===== config.mk =====
export PLATFORM = ihp-sg13g2
export DESIGN_NAME = prog_mem_responder
export DESIGN_NICKNAME = d
export VERILOG_FILES = /design/src/rtl/prog_mem_responder.sv
export SDC_FILE = /design/constraint.sdc
export NUM_CORES = 1
export LEC_CHECK = 0
export BUFFER_PORTS_ARGS = -buffer_cell sg13g2_buf_2
export CAP_MARGIN = 20
export CORE_MARGIN = 25
export CORE_UTILIZATION = 40
export CTS_BUF_LIST = sg13g2_buf_16
export DETAILED_ROUTE_END_ITERATION = 12
export SYNTH_ARGS = -nofsm -noshare
export SYNTH_HDL_FRONTEND = slang
export SYNTH_SLANG_ARGS = --single-unit

===== constraint.sdc =====
create_clock -name clk -period 3.2 [get_ports clk]
set_input_delay 0.16 -clock clk [delete_from_list [all_inputs] [get_ports clk]]
set_output_delay 0.16 -clock clk [all_outputs]
set_load 0.02 [all_outputs]

===== src/rtl/prog_mem_responder.sv =====
// Per-node program store: streams a program in over a valid/ready loader
// port and serves zero-latency instruction fetches once a full program is in.
// Ports: clk, reset (async, active-high); loader: load_start, load_valid,
//   load_data, load_last, load_ready; fetch: Addr_instr, instr, instr_valid;
//   status: prog_len, core_run; parity_err only when PARITY_EN is defined.
// Optional feature macro: PARITY_EN (per-word even parity, sticky error).
module prog_mem_responder #(
  parameter int          DEPTH     = 16,
  parameter int          AW        = 8,
  parameter int          IW        = 18,
  parameter int          LW        = 5,
  parameter logic [IW-1:0] FILL_WORD = '0
) (
  input  logic          clk,
  input  logic          reset,
  input  logic          load_start,
  input  logic          load_valid,
  input  logic [IW-1:0] load_data,
  input  logic          load_last,
  output logic          load_ready,
  input  logic [AW-1:0] Addr_instr,
  output logic [IW-1:0] instr,
  output logic          instr_valid,
  output logic [LW-1:0] prog_len,
  output logic          core_run
`ifdef PARITY_EN
  ,
  output logic          parity_err
`endif
);

  localparam int IXW = $clog2(DEPTH);
`ifdef PARITY_EN
  localparam int MW = IW + 1;
`else
  localparam int MW = IW;
`endif

  typedef enum logic [1:0] {
    IDLE = 2'd0,
    LOAD = 2'd1,
    RUN  = 2'd2
  } state_t;

  state_t        state, state_nxt;
  logic [LW-1:0] wp, wp_nxt, len_nxt;
  logic          we;
  logic [MW-1:0] wdata;
  logic [MW-1:0] mem [DEPTH];
  logic [MW-1:0] word;
  logic          fetch_ok;

  always_ff @(posedge clk or posedge reset) begin
    if (reset) begin
      state    <= IDLE;
      wp       <= '0;
      prog_len <= '0;
    end else begin
      state    <= state_nxt;
      wp       <= wp_nxt;
      prog_len <= len_nxt;
    end
  end

  always_comb begin
    state_nxt  = state;
    wp_nxt     = wp;
    len_nxt    = prog_len;
    we         = 1'b0;
    load_ready = 1'b0;
    core_run   = 1'b0;
    unique case (state)
      IDLE: begin
        if (load_start) begin
          state_nxt = LOAD;
          wp_nxt    = '0;
          len_nxt   = '0;
        end
      end
      LOAD: begin
        load_ready = (wp < LW'(DEPTH));
        // A restart wins over any word presented in the same cycle.
        if (load_start) begin
          wp_nxt  = '0;
          len_nxt = '0;
        end else if (load_valid && load_ready) begin
          we     = 1'b1;
          wp_nxt = wp + LW'(1);
          if (load_last || (wp == LW'(DEPTH - 1))) begin
            state_nxt = RUN;
            len_nxt   = wp + LW'(1);
          end
        end
      end
      RUN: begin
        core_run = 1'b1;
        if (load_start) begin
          state_nxt = LOAD;
          wp_nxt    = '0;
          len_nxt   = '0;
        end
      end
      default: state_nxt = IDLE;
    endcase
  end

`ifdef PARITY_EN
  assign wdata = {^load_data, load_data};
`else
  assign wdata = load_data;
`endif

  always_ff @(posedge clk) begin
    if (we) mem[wp[IXW-1:0]] <= wdata;
  end

  // prog_len <= DEPTH, so a valid fetch always indexes inside the array.
  assign fetch_ok    = (state == RUN) && (Addr_instr < AW'(prog_len));
  assign word        = mem[Addr_instr[IXW-1:0]];
  assign instr       = fetch_ok ? word[IW-1:0] : FILL_WORD;
  assign instr_valid = fetch_ok;

`ifdef PARITY_EN
  // Stored bit makes the whole word even; any odd result is a corruption.
  always_ff @(posedge clk or posedge reset) begin
    if (reset) begin
      parity_err <= 1'b0;
    end else if (load_start) begin
      parity_err <= 1'b0;
    end else if (fetch_ok && (^word)) begin
      parity_err <= 1'b1;
    end
  end
`endif

endmodule


==> metrics.yaml <==
fp-row-count: 67
max_slew_margin_pct: 71.9
num_vias: 8636
worstMarginPinSlew_ns: 0.705
synthesis.area_sq_um: 26000
critPathKind: "flop to output pin"
critical-path-slowest-cell: "nor4_1"
firstDrtPassIters: 4
finClkSkew_ns: 0.00523
start_kind: "flop"
die-area_sq_um: 92900
clk-insertion-delay-late_ns: 0.26
grt_overflow: 0
final_util_pct: 47.3
p_int_mw: 8.07
drtAntennaViolNets: 0
final-seq-area_sq_um: 14700
multi_input_area_sq_um: 9900
cap_violations: 0
synth_sequential_area_ratio_pct: 56.6
drt_iter0_markers: 417
final_nets: 1474
start_util_pct: 40.4
grt_pass1_wl_microns: 73600
crit_buf_inv: 4
layout_min_cycle_time_ns: 2.11
p_total_mw: 9.58
postSynthAreaPerCell_sq_um: 25.0
die_x_microns: 305
drv_fanout: 0
cts_setup_buffers: 0
gp_congestion: 0.485
leakage_nw: 2320
synthesis.instances: 1037
swShare_pct: 15.7
reg2reg_slack_ns: 1.29
ys_seq_elements: 300
final_layout_size_suffix_gt1_share_pct: 8.10
max_stage_delay_ns: 0.24
h-tree-depth: 3
synthTopCellsByArea: "dfrbpq_1 (57%), mux2_1 (21%), mux4_1 (7.6%), o21ai_1 (1.9%), nand2b_1 (1.6%)"
max_freq_mhz: 473
antenna_cells: 0
grt_max_degree: 9
min_period_over_period_pct: 66.1
finalSetupViolations: 0
p_switching_mw: 1.50
io_buffers: 56
critical_path.top_delay_family: "buffers and inverters"
reg2reg_depth: 6
rsz0062_at_grt: "false"
path_clk_slew_ns: 0.02
numCtsBuffers: 47
crit_fanout: 8
synth_top_area_cell: "dfrbpq_1"
peakVddDrop_mv: 4.58
arrival_ns: 1.95
finalSetupTns_ns: 0
cts_root_buf: "buf_16"
routed_wl_microns: 49200
grt_use_total_pct: 6.90
hold_buffers: 0
syn2layout_area_growth_pct: 17.1
timing.rr.end: "mem[12][5]"
min_from: "load_data[15]"
crit_chain: "buf_1 -> nor2b_1 -> o21ai_1 -> nor4_1 -> o21ai_1 -> buf_1 -> buf_1 -> nor3_1 -> buf_2"
dp.final_hpwl_microns: 36200
n_fill_cell: 3558
worstPathRequired_ns: 3.04
cts.sinks: 300
core-area_sq_um: 64300
synth_top_area_share_pct: 56.6
ios: 57
cts_tree: "done"
hold_class: "input port to flop"
cpMostUsedCell: "buf_1"
slew_violations: 0
via_per_inst: 5.98
combPwrFrac_pct: 6.1
hold_depth: 2
grt_pass1_vias: 9561
rr_startpoint: "state[1]"
status: "finished clean"
hold_violations: 0
power.share.clock_pct: 35.1
end_kind: "output pin"
synthDistinctLibCells: 33
power_frac_seq_pct: 58.8
ys_warn_count: 1
tap_cells: 0
cts_max_path_buffers: 3
antenna_found_initial: 0
p_per_area_nw_per_um2: 315
drc: 0
hold-path-endpoint: "mem[7][15]"
die_h_microns: 305
routedWlPerCell_microns: 34.1
ctsResizeCount: 0
## synthesized netlist by cell type (all sizes together)
| master | count |
|---|---|
| dfrbpq | 300 |
| buf | 110 |
| and2 | 14 |
| tiehi | 1 |
| nor4 | 2 |
| xor2 | 2 |
| nor3 | 22 |
| a21oi | 16 |
| nor2 | 16 |
| a221oi | 11 |
| or2 | 9 |
| nand3b | 2 |
| nand2 | 22 |
| nand3 | 5 |
| and3 | 1 |
| mux2 | 298 |
| o21ai | 53 |
| mux4 | 52 |
| nand4 | 1 |
| nor2b | 13 |
| a21o | 2 |
| nand2b | 47 |
| inv | 11 |
| a22oi | 27 |
## how the worst max path moves through the flow
stage | start | to | slack, ns | cells past startpoint
6_report | state[1] | instr[1] | 1.09 | 9
5_1_grt | state[1] | instr[13] | 0.81 | 8
3_3_place_gp | Addr_instr[1] | instr[16] | 1.18 | 7
4_1_cts | state[1] | instr[13] | 0.98 | 8
2_1_floorplan | state[0] | instr[14] | 1.82 | 8
3_5_place_dp | Addr_instr[2] | instr[7] | 1.14 | 10
## layout by cell type, fill, tap and decap left out, drive strengths merged
cell / count
nor4: 2
a21oi: 16
nor3: 22
o21ai: 53
nand3: 5
and3: 1
inv: 12
tiehi: 288
nand2b: 47
a221oi: 11
nand2: 22
nand3b: 2
or2: 9
mux2: 298
nor2b: 13
dfrbpq: 300
a22oi: 27
a21o: 2
nor2: 16
buf: 229
and2: 14
nand4: 1
mux4: 52
xor2: 2
## state kept, by name, indices dropped and copies added (netlist names)
name	cells
wp	5
prog_len	5
mem	288
state	2
## routing by layer
metal | GRT usage, % | up-vias | part of all wire (%) | wire length, microns
Metal1 | - | 4561 | - | -
Metal2 | 16.5 | 4028 | 52 | 25800
Metal5 | 0 | - | 0.012 | 6
Metal3 | 11.5 | 45 | 47 | 22900
Metal4 | 0.0504 | 2 | 1.1 | 544
## final cells by class
| class | instances | area share (%) |
|---|---|---|
| clock buffer | 49 | 7.31 |
| inverter | 11 | 0.203 |
| multi-input combinational | 615 | 32.6 |
| timing repair buffer | 180 | 4.67 |
| tie | 288 | 6.87 |
| sequential | 300 | 48.3 |
| clock inverter | 1 | 0.0358 |
## stage by stage
stage               hold WS [ns]  cells  worst slack [ns]  instance area (sq um)
floorplan                  0.297   1324              1.82                  28100
global placement           0.307   1394              1.18                  28200
detailed placement         0.307   1394              1.14                  28200
CTS                       0.0569   1444             0.984                  30400
global route              0.0498   1444             0.815                  30400
finish                    0.0965   1444              1.09                  30400
## power groups by stage
stage	Combinational (mW)	Clock, mW	Sequential (mW)
global placement	0.568	0	5.67
floorplan	0.473	0	5.63
global route	0.638	3.53	5.66
CTS	0.581	3.39	5.64
finish	0.583	3.36	5.63
detailed placement	0.576	0	5.68
## logic make-up (layout without fill, tap and decap cells)
family / Yosys count / count (layout) / synth area share [%]
AOI/OAI and AO/OA: 109 / 109 / 4.25
other: 1 / 288 / 0.0279
buffers and inverters: 121 / 241 / 5.27
xor gates and xnor gates: 2 / 2 / 0.112
and+or+nand+nor: 154 / 154 / 5.32
muxes: 350 / 350 / 28.4
DFF: 300 / 300 / 56.6
No activity file was read; power rests on OpenSTA's default activity.
